**src/rtl/hand_writer.sv**
```systemverilog
// Write-side controller for the blackjack game-state RAM: appends dealt cards to the
// player/dealer hand regions, rewrites count and score after each card, and clears hands.
//
// state    | meaning
// ---------+---------------------------------------------------------------
// IDLE     | waiting for a card or a clear request
// WR_CARD  | write card byte to slot at old count; update count/sum/ace
// WR_COUNT | write new card count of the target hand
// WR_SCORE | write new score of the target hand
// CLR_PC   | write 0 to player count
// CLR_PS   | write 0 to player score
// CLR_DC   | write 0 to dealer count
// CLR_DS   | write 0 to dealer score
module hand_writer #(
   parameter int ADDR_WIDTH = 5,
   parameter int DATA_WIDTH = 8,
   parameter int MAX_CARDS  = 11
) (
   input  logic                  clk,
   input  logic                  rst,
   input  logic                  card_valid,
   output logic                  card_ready,
   input  logic [3:0]            card_rank,
   input  logic [1:0]            card_suit,
   input  logic                  card_is_dealer,
   input  logic                  clear_hands,
   output logic [ADDR_WIDTH-1:0] addr_wr,
   output logic [DATA_WIDTH-1:0] data_in,
   output logic                  write_en,
   output logic [3:0]            player_count,
   output logic [3:0]            dealer_count,
   output logic [4:0]            player_score,
   output logic [4:0]            dealer_score,
   output logic                  player_bust,
   output logic                  dealer_bust,
   output logic                  err_full,
   output logic                  err_rank,
   output logic                  busy
);

   typedef enum logic [2:0] {
      IDLE, WR_CARD, WR_COUNT, WR_SCORE, CLR_PC, CLR_PS, CLR_DC, CLR_DS
   } state_t;

   localparam logic [ADDR_WIDTH-1:0] A_P_CARD  = ADDR_WIDTH'(8'h00);
   localparam logic [ADDR_WIDTH-1:0] A_P_COUNT = ADDR_WIDTH'(8'h0B);
   localparam logic [ADDR_WIDTH-1:0] A_D_CARD  = ADDR_WIDTH'(8'h0C);
   localparam logic [ADDR_WIDTH-1:0] A_D_COUNT = ADDR_WIDTH'(8'h17);
   localparam logic [ADDR_WIDTH-1:0] A_P_SCORE = ADDR_WIDTH'(8'h1B);
   localparam logic [ADDR_WIDTH-1:0] A_D_SCORE = ADDR_WIDTH'(8'h1C);
   localparam logic [3:0]            MAX_CNT   = 4'(MAX_CARDS);

   state_t     state, state_nxt;
   logic [3:0] lat_rank;
   logic [1:0] lat_suit;
   logic       lat_dealer;
   logic [6:0] p_sum, d_sum;
   logic       p_ace, d_ace;
   logic       clr_pend;
   logic       rank_ok, tgt_full, clr_start, accept, card_go;
   logic [6:0] card_value;

   function automatic logic [4:0] score_of(input logic [6:0] hs, input logic ace);
      logic [6:0] s;
      s = (ace && hs <= 7'd11) ? hs + 7'd10 : hs;
      return (s > 7'd31) ? 5'd31 : s[4:0];
   endfunction

   assign rank_ok    = (card_rank != 4'd0) && (card_rank <= 4'd13);
   assign tgt_full   = card_is_dealer ? (dealer_count == MAX_CNT) : (player_count == MAX_CNT);
   assign clr_start  = (state == IDLE) && (clear_hands || clr_pend);
   assign card_ready = (state == IDLE) && !clear_hands && !clr_pend;
   assign accept     = card_valid && card_ready;
   assign card_go    = accept && rank_ok && !tgt_full;
   assign card_value = (lat_rank == 4'd1)  ? 7'd1 :
                       (lat_rank >= 4'd10) ? 7'd10 : {3'b000, lat_rank};

   assign player_score = score_of(p_sum, p_ace);
   assign dealer_score = score_of(d_sum, d_ace);
   assign player_bust  = player_score > 5'd21;
   assign dealer_bust  = dealer_score > 5'd21;
   assign busy         = state != IDLE;

   always_ff @(posedge clk) begin
      if (rst) state <= IDLE;
      else     state <= state_nxt;
   end

   always_comb begin
      state_nxt = state;
      case (state)
         IDLE: begin
            if (clr_start)    state_nxt = CLR_PC;
            else if (card_go) state_nxt = WR_CARD;
         end
         WR_CARD:  state_nxt = WR_COUNT;
         WR_COUNT: state_nxt = WR_SCORE;
         WR_SCORE: state_nxt = IDLE;
         CLR_PC:   state_nxt = CLR_PS;
         CLR_PS:   state_nxt = CLR_DC;
         CLR_DC:   state_nxt = CLR_DS;
         CLR_DS:   state_nxt = IDLE;
         default:  state_nxt = IDLE;
      endcase
   end

   // RAM port decodes from registered state and hand registers only
   always_comb begin
      write_en = 1'b0;
      addr_wr  = '0;
      data_in  = '0;
      case (state)
         WR_CARD: begin
            write_en = 1'b1;
            addr_wr  = lat_dealer ? A_D_CARD + ADDR_WIDTH'(dealer_count)
                                  : A_P_CARD + ADDR_WIDTH'(player_count);
            data_in  = DATA_WIDTH'({lat_suit, lat_rank});
         end
         WR_COUNT: begin
            write_en = 1'b1;
            addr_wr  = lat_dealer ? A_D_COUNT : A_P_COUNT;
            data_in  = DATA_WIDTH'(lat_dealer ? dealer_count : player_count);
         end
         WR_SCORE: begin
            write_en = 1'b1;
            addr_wr  = lat_dealer ? A_D_SCORE : A_P_SCORE;
            data_in  = DATA_WIDTH'(lat_dealer ? dealer_score : player_score);
         end
         CLR_PC: begin write_en = 1'b1; addr_wr = A_P_COUNT; end
         CLR_PS: begin write_en = 1'b1; addr_wr = A_P_SCORE; end
         CLR_DC: begin write_en = 1'b1; addr_wr = A_D_COUNT; end
         CLR_DS: begin write_en = 1'b1; addr_wr = A_D_SCORE; end
         default: ;
      endcase
   end

   always_ff @(posedge clk) begin
      if (rst) begin
         lat_rank     <= '0;
         lat_suit     <= '0;
         lat_dealer   <= 1'b0;
         player_count <= '0;
         dealer_count <= '0;
         p_sum        <= '0;
         d_sum        <= '0;
         p_ace        <= 1'b0;
         d_ace        <= 1'b0;
         clr_pend     <= 1'b0;
         err_rank     <= 1'b0;
         err_full     <= 1'b0;
      end else begin
         err_rank <= 1'b0;
         err_full <= 1'b0;
         if (clear_hands && state != IDLE) clr_pend <= 1'b1;
         case (state)
            IDLE: begin
               if (clr_start) begin
                  clr_pend     <= 1'b0;
                  player_count <= '0;
                  dealer_count <= '0;
                  p_sum        <= '0;
                  d_sum        <= '0;
                  p_ace        <= 1'b0;
                  d_ace        <= 1'b0;
               end else if (accept) begin
                  if (!rank_ok)      err_rank <= 1'b1;
                  else if (tgt_full) err_full <= 1'b1;
                  else begin
                     lat_rank   <= card_rank;
                     lat_suit   <= card_suit;
                     lat_dealer <= card_is_dealer;
                  end
               end
            end
            WR_CARD: begin
               if (lat_dealer) begin
                  dealer_count <= dealer_count + 4'd1;
                  d_sum        <= d_sum + card_value;
                  if (lat_rank == 4'd1) d_ace <= 1'b1;
               end else begin
                  player_count <= player_count + 4'd1;
                  p_sum        <= p_sum + card_value;
                  if (lat_rank == 4'd1) p_ace <= 1'b1;
               end
            end
            default: ;
         endcase
      end
   end

endmodule

```
**config.mk**
```make
export PLATFORM = ihp-sg13g2
export DESIGN_NAME = hand_writer
export DESIGN_NICKNAME = d
export VERILOG_FILES = /design/src/rtl/hand_writer.sv
export SDC_FILE = /design/constraint.sdc
export NUM_CORES = 1
export LEC_CHECK = 0
export BUFFER_PORTS_ARGS = -buffer_cell sg13g2_buf_4
export CORE_UTILIZATION = 58
export DETAILED_ROUTE_END_ITERATION = 6
export PLACE_DENSITY = 0.82
export SLEW_MARGIN = 20
export SYNTH_ARGS = -nofsm -noshare
export SYNTH_HDL_FRONTEND = slang
export SYNTH_SLANG_ARGS = --single-unit
```
**constraint.sdc**
```tcl
create_clock -name clk -period 1.36 [get_ports clk]
set_input_delay 0.272 -clock clk [delete_from_list [all_inputs] [get_ports clk]]
set_output_delay 0.272 -clock clk [all_outputs]
set_load 0.01 [all_outputs]
```
==> metrics.cfg, run 1 <==
[power_and_ir_drop]
seq_power_share_pct=59.1
p_leak_uw=0.150
peakVddDrop_mv=4.84
p_int_uw=2020
p_switching_uw=630
comb_power_share_pct=20.9
swShare_pct=23.8
total_power_uw=2650
power_density_mw_per_mm2=401
clkPwrFrac_pct=20.0

[drt]
metal4_length_um=1010
wl_per_cell_um=23.6
firstDrtPassIters=4
vias=3130
wl_um=12100
ant_nets=0
wl_metal3_um=4780
routedLengthmetal2_um=6280
drt_iter0_drc=271
avgViaCountPerCell=6.13
drc=0

[timing]
rsz0062_at_grt=true
slew_headroom_pct=86.6
hold_viol_final=0
drv_fanout=0
finalMaxSlewViolations=0
fin_crit_ns=1.43
setup_slack_ns=-0.0714
setup_violations=8
finalClockSkew_ns=0.00814
tightest_slew_ns=0.335
max_freq_mhz=699
period_share_pct=105

[placed_design]
placed_area_sq_mm=0.00597
numPlacedInstances=468
port_buffers=46
place_congestion=0.511
hpwl_um=9100
place_ws_ns=0.0698

[yosys]
synth_common_cells=nand2_1, a21oi_1, dfrbpq_1
netlist_top_cells_area=dfrbpq_1, a21oi_1, o21ai_1, nand2_1, nor2_1
ys_warn_count=1
syn_area_sq_mm=0.00494
synthCells=370
syn_area_per_cell_sq_um=13.3
synthFlopType=dfrbpq_1
ys_ff_latch=37
yosys.area.top_type=dfrbpq_1
synth_seq_area_share_pct=36.7
yosys.cell_types.count=32
yosysMostFrequentCell=nand2_1
netlist.area_leader.share_pct=36.7

[clock_tree]
ctsHoldBuffers=0
htreeDepth=3
cts_root_buf=buf_4
clock_latency_ns=0.23
cts_tree=done
cts_made_buffers=9
clockBufferDepth=2
cts.sinks=37
path_clk_slew_ns=0.04

[critical_path]
slowest_stage=dfrbpq_2
path_common_cell=a21oi_1
cp_max_fo=5
crit_chain=nor2b_2, a21oi_1, o21ai_1, a21oi_1, nor2_2, buf_8
cp_top_family=compound AO/OA/AOI/OAI gates
cp-end-kind=output pin
start_kind=flop
cp_num_buf_inv=1
crit_type=reg -> out
critPathRequiredTime_ns=1.09
arrival_ns=1.16
cpPeakStageDelay_ns=0.21

[floorplanning]
num_rows=24
die_h_um=127
taps=0
die_w_um=127
fp.dieArea_sq_mm=0.0162
ios=49
initial_core_util_pct=59.4
core_sq_mm=0.00832

[global_routing]
grt_remaining_overflow=0
grt_pass1_wl_um=18600
grt_start_max_net_pins=9
grt_usage_pct=10.3
antenna_found_initial=0
grt_pass1_vias=2935

[cells_and_area]
final_nets=521
syn_to_final_growth_pct=33.7
diodes=0
fillers=366
final_area_sq_mm=0.00660
final_util_pct=79.4
final_cells=511
drive_gt1_share_pct=23.1

[run]
max_cap_violations=0

[run_status]
violations=negative setup slack
outcome=complete, but fails checks

[min_path]
hp-class=in -> reg

[layout make-up]
| class | instances | area, sq um | share of cell area, % |
|---|---|---|---|
| multi-input cells | 285 | 2900 | 43.8 |
| flip-flops and latches | 37 | 1830 | 27.8 |
| repair buffers | 120 | 1340 | 20.2 |
| tie cells | 39 | 283 | 4.29 |
| clock buffers | 9 | 131 | 1.98 |
| inverters | 18 | 107 | 1.62 |
| clock inverters | 3 | 16.3 | 0.247 |
[stage by stage]
| stage | TNS, ns | hold WS (ns) |
|---|---|---|
| final | -0.223 | 0.195 |
| after global routing | -1.39 | 0.178 |
| after CTS | -0.145 | 0.194 |
| after detailed placement | 0 | 0.301 |
| after global placement | 0 | 0.291 |
| after floorplan | 0 | 0.269 |
[layout by cell type (no fill, tap or decap), types with 3 or more instances in the layout]
master	Yosys	layout
buf_1	25	53
buf_4	1	51
tiehi	1	37
nand2_1	39	35
o21ai_1	32	32
a21oi_1	37	31
nor2_1	35	28
dfrbpq_1	37	25
nand3_1	20	20
inv_1	18	18
nand2b_1	17	17
buf_2	0	17
a22oi_1	13	13
dfrbpq_2	0	12
mux2_1	9	9
nor3_1	12	9
nand3b_1	8	8
buf_8	2	8
nor2_2	0	7
and2_1	8	7
nor4_1	9	7
a21oi_2	0	6
a21o_1	6	6
xor2_1	6	6
or3_1	5	5
and4_1	4	4
nand2_2	0	4
nor3_2	1	4
or4_1	4	4
or2_1	4	4
nor2b_1	6	4
nand4_1	4	4
nor4_2	1	3
[flip-flops by register name, summed over array words and instances (netlist names)]
register / cells
p_ace: 1
state: 3
d_ace: 1
lat_dealer: 1
err_full: 1
dealer_count: 4
lat_rank: 4
clr_pend: 1
d_sum: 7
p_sum: 7
err_rank: 1
player_count: 4
lat_suit: 2
[path summary, 6_finish.rpt]
path / depth (start not counted) / slack, ns / startpoint / end
max: 6 / -0.07 / p_ace / player_bust
min reg2reg: 2 / 0.31 / lat_suit[0] / lat_suit[0]
min: 2 / 0.19 / rst / clr_pend
max reg2reg: 6 / 0.05 / d_sum[2] / d_sum[5]
[what timing repair did]
item / CTS / global route
pin swaps: 17 / 19
endpoints found under the setup margin: 12 / 19
setup buffers: 19 / 13
hold endpoints to repair: 0 / 0
resized for setup: 33 / 30
[power by group through the flow]
stage          logic, uW  registers (uW)  clock network (uW)
2_1_floorplan        297            1560                   0
3_3_place_gp         480            1580                   0
3_5_place_dp         490            1580                   0
4_1_cts              506            1560                 531
5_1_grt              600            1570                 587
6_report             554            1570                 529
[worst register-to-register path: cells and delay by family (launching register included)]
family          cells  stage delay [ns]
flops               1             0.22
buf+inv             2             0.19
simple gates        1             0.16
compound gates      2             0.46
mux                 1             0.16
[cell families (layout without fill, tap and decap cells)]
kind of cell	after synthesis	count (layout)	synth area share (%)
compound gates	90	90	17.7
xor+xnor	8	8	2.35
buf+inv	46	150	6.91
flops	37	37	36.7
mux	9	9	3.31
other cells	2	39	0.294
simple gates	178	178	32.8
[layer usage]
metal / track usage (%) / up-vias / share of wire [%]
Metal1: - / 1559 / -
Metal4: 0.445 / 0 / 8.4
Metal5: 0 / - / 0
Metal3: 14.1 / 165 / 40
Metal2: 28.6 / 1406 / 52
Note: power is estimated with default switching activity, not from simulation.
==> run 2: changes to the inputs <==
RECOVER_POWER = 25   (was not set)
SLEW_MARGIN = 15   (was 20)
==> run 2 against run 1 <==
Effect of this change:
- the run still ends with negative setup slack unresolved
- core utilization shrank 0.37 points
- die area did not move
- power shrank 0.60%
- via count down 0.26%
- critical path depth down 1
- non-clock buffer count did not move
- final area decreased by 0.47%
- combinational power shrank 2%
- global-route usage unchanged
- sequential power is essentially flat
- wire length grew 0.28%
- largest cell class unchanged
==> metrics.cfg, run 2 (synthesis results as in run 1) <==
[cells_and_area]
final_util_pct=79.0
top_regs=d_sum x7, p_sum x7
final_cell_mix=buf_1, buf_4, tiehi
final_common_cell=buf_1
diodes=0
final_nets=521
drive_gt1_share_pct=20.7
fillers=367
final_area_sq_mm=0.00657
syn_to_final_growth_pct=33.1

[drt]
wl_um=12100
drc=0
ant_nets=0
avgViaCountPerCell=6.11
vias=3122
firstDrtPassIters=6
drt_iter0_drc=313
wl_per_cell_um=23.7

[power_and_ir_drop]
clkPwrFrac_pct=20.0
power_density_mw_per_mm2=401
comb_power_share_pct=20.7
p_switching_uw=621
swShare_pct=23.6
p_int_uw=2010
p_leak_uw=0.151
seq_power_share_pct=59.4
peakVddDrop_mv=4.83

[critical_path]
start_kind=flop
rr_startpoint=d_sum[2]
cp_max_fo=8
crit_type=reg -> out
cp-end-kind=output pin
rrSetupSlack_ns=0.05
arrival_ns=1.16
r2r-end=d_sum[5]
rr_worst_depth=6
critPathRequiredTime_ns=1.09

[clock_tree]
cts_root_buf=buf_4
htreeDepth=3
cts_tree=done
cts_made_buffers=9
path_clk_slew_ns=0.04
clockBufferDepth=2
cts.sinks=37
clock_latency_ns=0.23
ctsHoldBuffers=0

[global_routing]
grt_pass1_vias=2935
grt_pass1_wl_um=18600
busiest_layer=Metal2
grt_util_metal2_pct=28.6
use_metal4_pct=0.445
use_metal3_pct=14.1
grt_start_max_net_pins=9
antenna_found_initial=0
grt_remaining_overflow=0
grt_usage_pct=10.3

[min_path]
min_to=clr_pend
hp-class=in -> reg
whs_path_depth=2
worstHoldStart=rst

[timing]
setup_tns_ns=-0.494
hold_viol_final=0
period_share_pct=105
drv_fanout=0
finalMaxSlewViolations=0
setup_slack_ns=-0.0685
max_freq_mhz=700
finalClockSkew_ns=0.00760
setup_violations=13
fin_crit_ns=1.43
slew_headroom_pct=86.9
tightest_slew_ns=0.330
rsz0062_at_grt=true

[floorplanning]
num_rows=24
fp.dieArea_sq_mm=0.0162
core_sq_mm=0.00832
taps=0
die_w_um=127
initial_core_util_pct=59.4
ios=49
die_h_um=127

[placed_design]
hpwl_um=9100
place_ws_ns=0.0698
place_congestion=0.511
placed_area_sq_mm=0.00597
port_buffers=46

[run]
max_cap_violations=0

[run_status]
outcome=complete, but fails checks
violations=negative setup slack

## run 2: changes by cell type in the layout (fill, tap and decap cells not counted), sizes merged
cell / delta
dlygate4sd2: +7
buf: -7
## run 2: critical path, cell delays in order (launching register included)
cell and delay (ns):
dfrbpq_2 0.22, buf_1 0.21, buf_2 0.16, o21ai_1 0.10, a22oi_1 0.12, buf_4 0.12
## run 2: area by class of cell
class	instances	area [sq um]	share of cell area [%]
Clock inverter	3	16.3	0.248
Tie cell	39	283	4.31
Sequential cell	37	1830	27.9
Inverter	18	107	1.63
Multi-Input combinational cell	285	2890	43.9
Clock buffer	9	131	1.99
Timing Repair Buffer	120	1320	20.0
## run 2: power groups by stage
| stage | combinational [uW] | sequential, uW | clock [uW] |
|---|---|---|---|
| after floorplan | 297 | 1560 | 0 |
| after global placement | 480 | 1580 | 0 |
| after detailed placement | 490 | 1580 | 0 |
| after CTS | 506 | 1560 | 531 |
| after global routing | 594 | 1570 | 587 |
| final | 544 | 1560 | 526 |
## run 2: repair_timing
item | CTS | global route
endpoints found under the setup margin | 12 | 19
pin swaps | 17 | 19
setup buffers | 19 | 13
gates cloned | 0 | 0
endpoints found under the hold margin | 0 | 0
resized for setup | 33 | 30
## run 2: how the worst max path moves through the flow
stage                 from     endpoint  slack [ns]  depth (start not counted)
3_5_place_dp   clear_hands  lat_rank[2]        0.07                          7
2_1_floorplan     d_sum[1]   data_in[2]        0.17                          6
3_3_place_gp      p_sum[3]  player_bust        0.09                          7
5_1_grt              p_ace   data_in[2]       -0.17                          6
4_1_cts           d_sum[2]   data_in[4]       -0.04                          6
6_report          state[2]   addr_wr[4]       -0.07                          5
## run 2: per-stage QoR
| step | std cells | total power, uW | hold WS [ns] |
|---|---|---|---|
| CTS | 499 | 2600 | 0.194 |
| floorplan | 407 | 1860 | 0.269 |
| finish | 511 | 2630 | 0.196 |
| detailed placement | 468 | 2070 | 0.301 |
| global placement | 468 | 2060 | 0.291 |
| global route | 511 | 2750 | 0.178 |
## run 2: routing by layer
| metal | vias up | part of all wire [%] | wire length, um |
|---|---|---|---|
| Metal2 | 1378 | 51 | 6200 |
| Metal1 | 1557 | - | - |
| Metal4 | 4 | 9.4 | 1130 |
| Metal3 | 183 | 39 | 4750 |
| Metal5 | - | 0.19 | 23 |
==> run 3: changes to the inputs <==
--- a/config.mk
+++ b/config.mk
@@ -7,7 +7,10 @@
 export LEC_CHECK = 0
 export BUFFER_PORTS_ARGS = -buffer_cell sg13g2_buf_4
-export CORE_UTILIZATION = 58
+export CELL_PAD_IN_SITES_DETAIL_PLACEMENT = 0
+export CELL_PAD_IN_SITES_GLOBAL_PLACEMENT = 1
+export CORE_UTILIZATION = 44
 export DETAILED_ROUTE_END_ITERATION = 6
-export PLACE_DENSITY = 0.82
+export GPL_TIMING_DRIVEN = 0
+export PLACE_DENSITY_LB_ADDON = 0.1
 export RECOVER_POWER = 25
 export SLEW_MARGIN = 15
==> constraint.sdc (replaced) <==
create_clock -name clk -period 1.36 [get_ports clk]
set_input_delay 0.34 -clock clk [delete_from_list [all_inputs] [get_ports clk]]
set_output_delay 0.34 -clock clk [all_outputs]
set_load 0.01 [all_outputs]
==> run 3 against run 2 <==
Effect of this change:
- the flow still finishes with violations (negative setup slack)
- combinational power up 47%
- final cell count up 7.6%
- clock-buffer cell count unchanged
- core utilization down 9.4 points
- fmax down 9.1%
- setup slack worse by 0.14 ns
- global-route usage down 0.71 points
- clock skew up 0.0043 ns
- flip-flop and latch count unchanged
- power up 9.7%
- wire length up 19%
- critical endpoint is now dealer_bust
- largest cell class unchanged
==> metrics.cfg, run 3 (synthesis results as in run 1) <==
[clock_tree]
cts_root_buf=buf_4
clock_latency_ns=0.24
cts.sinks=37
htreeDepth=3
cts_made_buffers=9
cts_tree=done
clockBufferDepth=2
path_clk_slew_ns=0.05
ctsHoldBuffers=0

[timing]
whs_ns=0.275
setup_slack_ns=-0.212
hold_viol_final=0
fin_crit_ns=1.57
max_freq_mhz=636
slew_headroom_pct=82.6
period_share_pct=116
drv_fanout=0
tightest_slew_ns=0.435
rsz0062_at_grt=true
finalClockSkew_ns=0.0119
finalMaxSlewViolations=0
setup_violations=35

[run]
max_cap_violations=0

[floorplanning]
core_sq_mm=0.0108
initial_core_util_pct=45.8
die_h_um=141
num_rows=27
die_w_um=141
ios=49
taps=0
fp.dieArea_sq_mm=0.0199

[power_and_ir_drop]
p_switching_uw=719
power_density_mw_per_mm2=385
comb_power_share_pct=27.7
peakVddDrop_mv=9.39
seq_power_share_pct=53.8
p_int_uw=2170
swShare_pct=24.9
clkPwrFrac_pct=18.5
p_leak_uw=0.269

[cells_and_area]
diodes=0
top_regs=d_sum x7, p_sum x7
fillers=513
final_nets=560
final_cells=550
drive_gt1_share_pct=30.0
syn_to_final_growth_pct=51.9
final_cell_mix=buf_1, buf_4, tiehi
final_common_cell=buf_1

[min_path]
hp-class=in -> reg
worstHoldStart=card_valid
min_to=err_rank
whs_path_depth=2

[drt]
wl_metal3_um=5690
drt_iter0_drc=271
firstDrtPassIters=4
wl_um=14400
drc=0
routedLengthmetal2_um=8000
avgViaCountPerCell=5.97
vias=3286
ant_nets=0
routed.top_layer=Metal5
wl_per_cell_um=26.2
metal4_length_um=667

[critical_path]
cp-end-kind=output pin
rr_worst_depth=10
cp_max_fo=6
r2r-end=lat_rank[3]
start_kind=flop
arrival_ns=1.23
rrSetupSlack_ns=-0.03
critPathRequiredTime_ns=1.02
rr_startpoint=state[1]
crit_chain=buf_8, inv_2, nor4_2, o21ai_1, buf_2, a21oi_1, nor2_1, buf_4
cpPeakStageDelay_ns=0.22
crit_type=reg -> out
slowest_stage=dfrbpq_2

[global_routing]
antenna_found_initial=0
grt_remaining_overflow=0
grt_pass1_wl_um=21300
grt_start_max_net_pins=9
grt_usage_pct=9.61
grt_pass1_vias=3113

[placed_design]
place_ws_ns=-0.331
numPlacedInstances=473
port_buffers=46
hpwl_um=9770
place_congestion=0.490

[run_status]
outcome=complete, but fails checks
violations=negative setup slack

[run 3: power groups by stage]
stage	registers [uW]	logic, uW	clock network [uW]
floorplan	1560	297	0
global placement	1570	496	0
detailed placement	1570	520	0
CTS	1550	667	539
global route	1560	854	603
finish	1560	801	534
[run 3: cell type report]
class	instances	area, sq um	area share [%]
clock inverter	3	16.3	0.218
timing repair buffer	139	1870	24.9
multi-input combinational	285	2990	39.9
buffer	20	245	3.26
tie	39	283	3.77
sequential	37	1840	24.5
inverter	18	132	1.76
clock buffer	9	131	1.74
[run 3: what timing repair did]
item                                   4_1_cts  5_1_grt
pin swaps                                   28       32
gates resized for setup                     92       70
endpoints found under the hold margin        0        0
gates cloned                                 0        0
setup endpoints to repair                   39       50
setup buffers                               45       35
[run 3: metrics by stage]
stage / power, uW / utilization, % / cell area [sq um] / TNS (ns)
after CTS: 2760 / 64.4 / 6940 / -2.44
after detailed placement: 2090 / 55.9 / 6020 / -5.43
after global placement: 2070 / 54.5 / 5880 / -2.98
after global routing: 3010 / 69.6 / 7500 / -6.22
after floorplan: 1860 / - / 5210 / 0
final: 2890 / 69.6 / 7500 / -2.75
[run 3: how the worst max path moves through the flow]
stage | start | end
2_1_floorplan | d_sum[1] | data_in[2]
3_3_place_gp | clear_hands | dealer_count[3]
3_5_place_dp | clear_hands | dealer_count[3]
4_1_cts | d_sum[2] | data_in[4]
5_1_grt | d_sum[1] | dealer_bust
6_report | d_sum[1] | dealer_bust
[run 3: layer usage]
metal   global-route usage (%)  up-vias
Metal4                   0.445        3
Metal2                    25.7     1520
Metal3                    13.8      123
Metal1                       -     1640
Metal5                       0        -
[run 3: worst max-delay path: cells and delay by family, from the launching register on]
family          cells  cell delay [ns]
buf+inv             4             0.35
compound gates      2             0.24
simple gates        2             0.21
flops               1             0.22
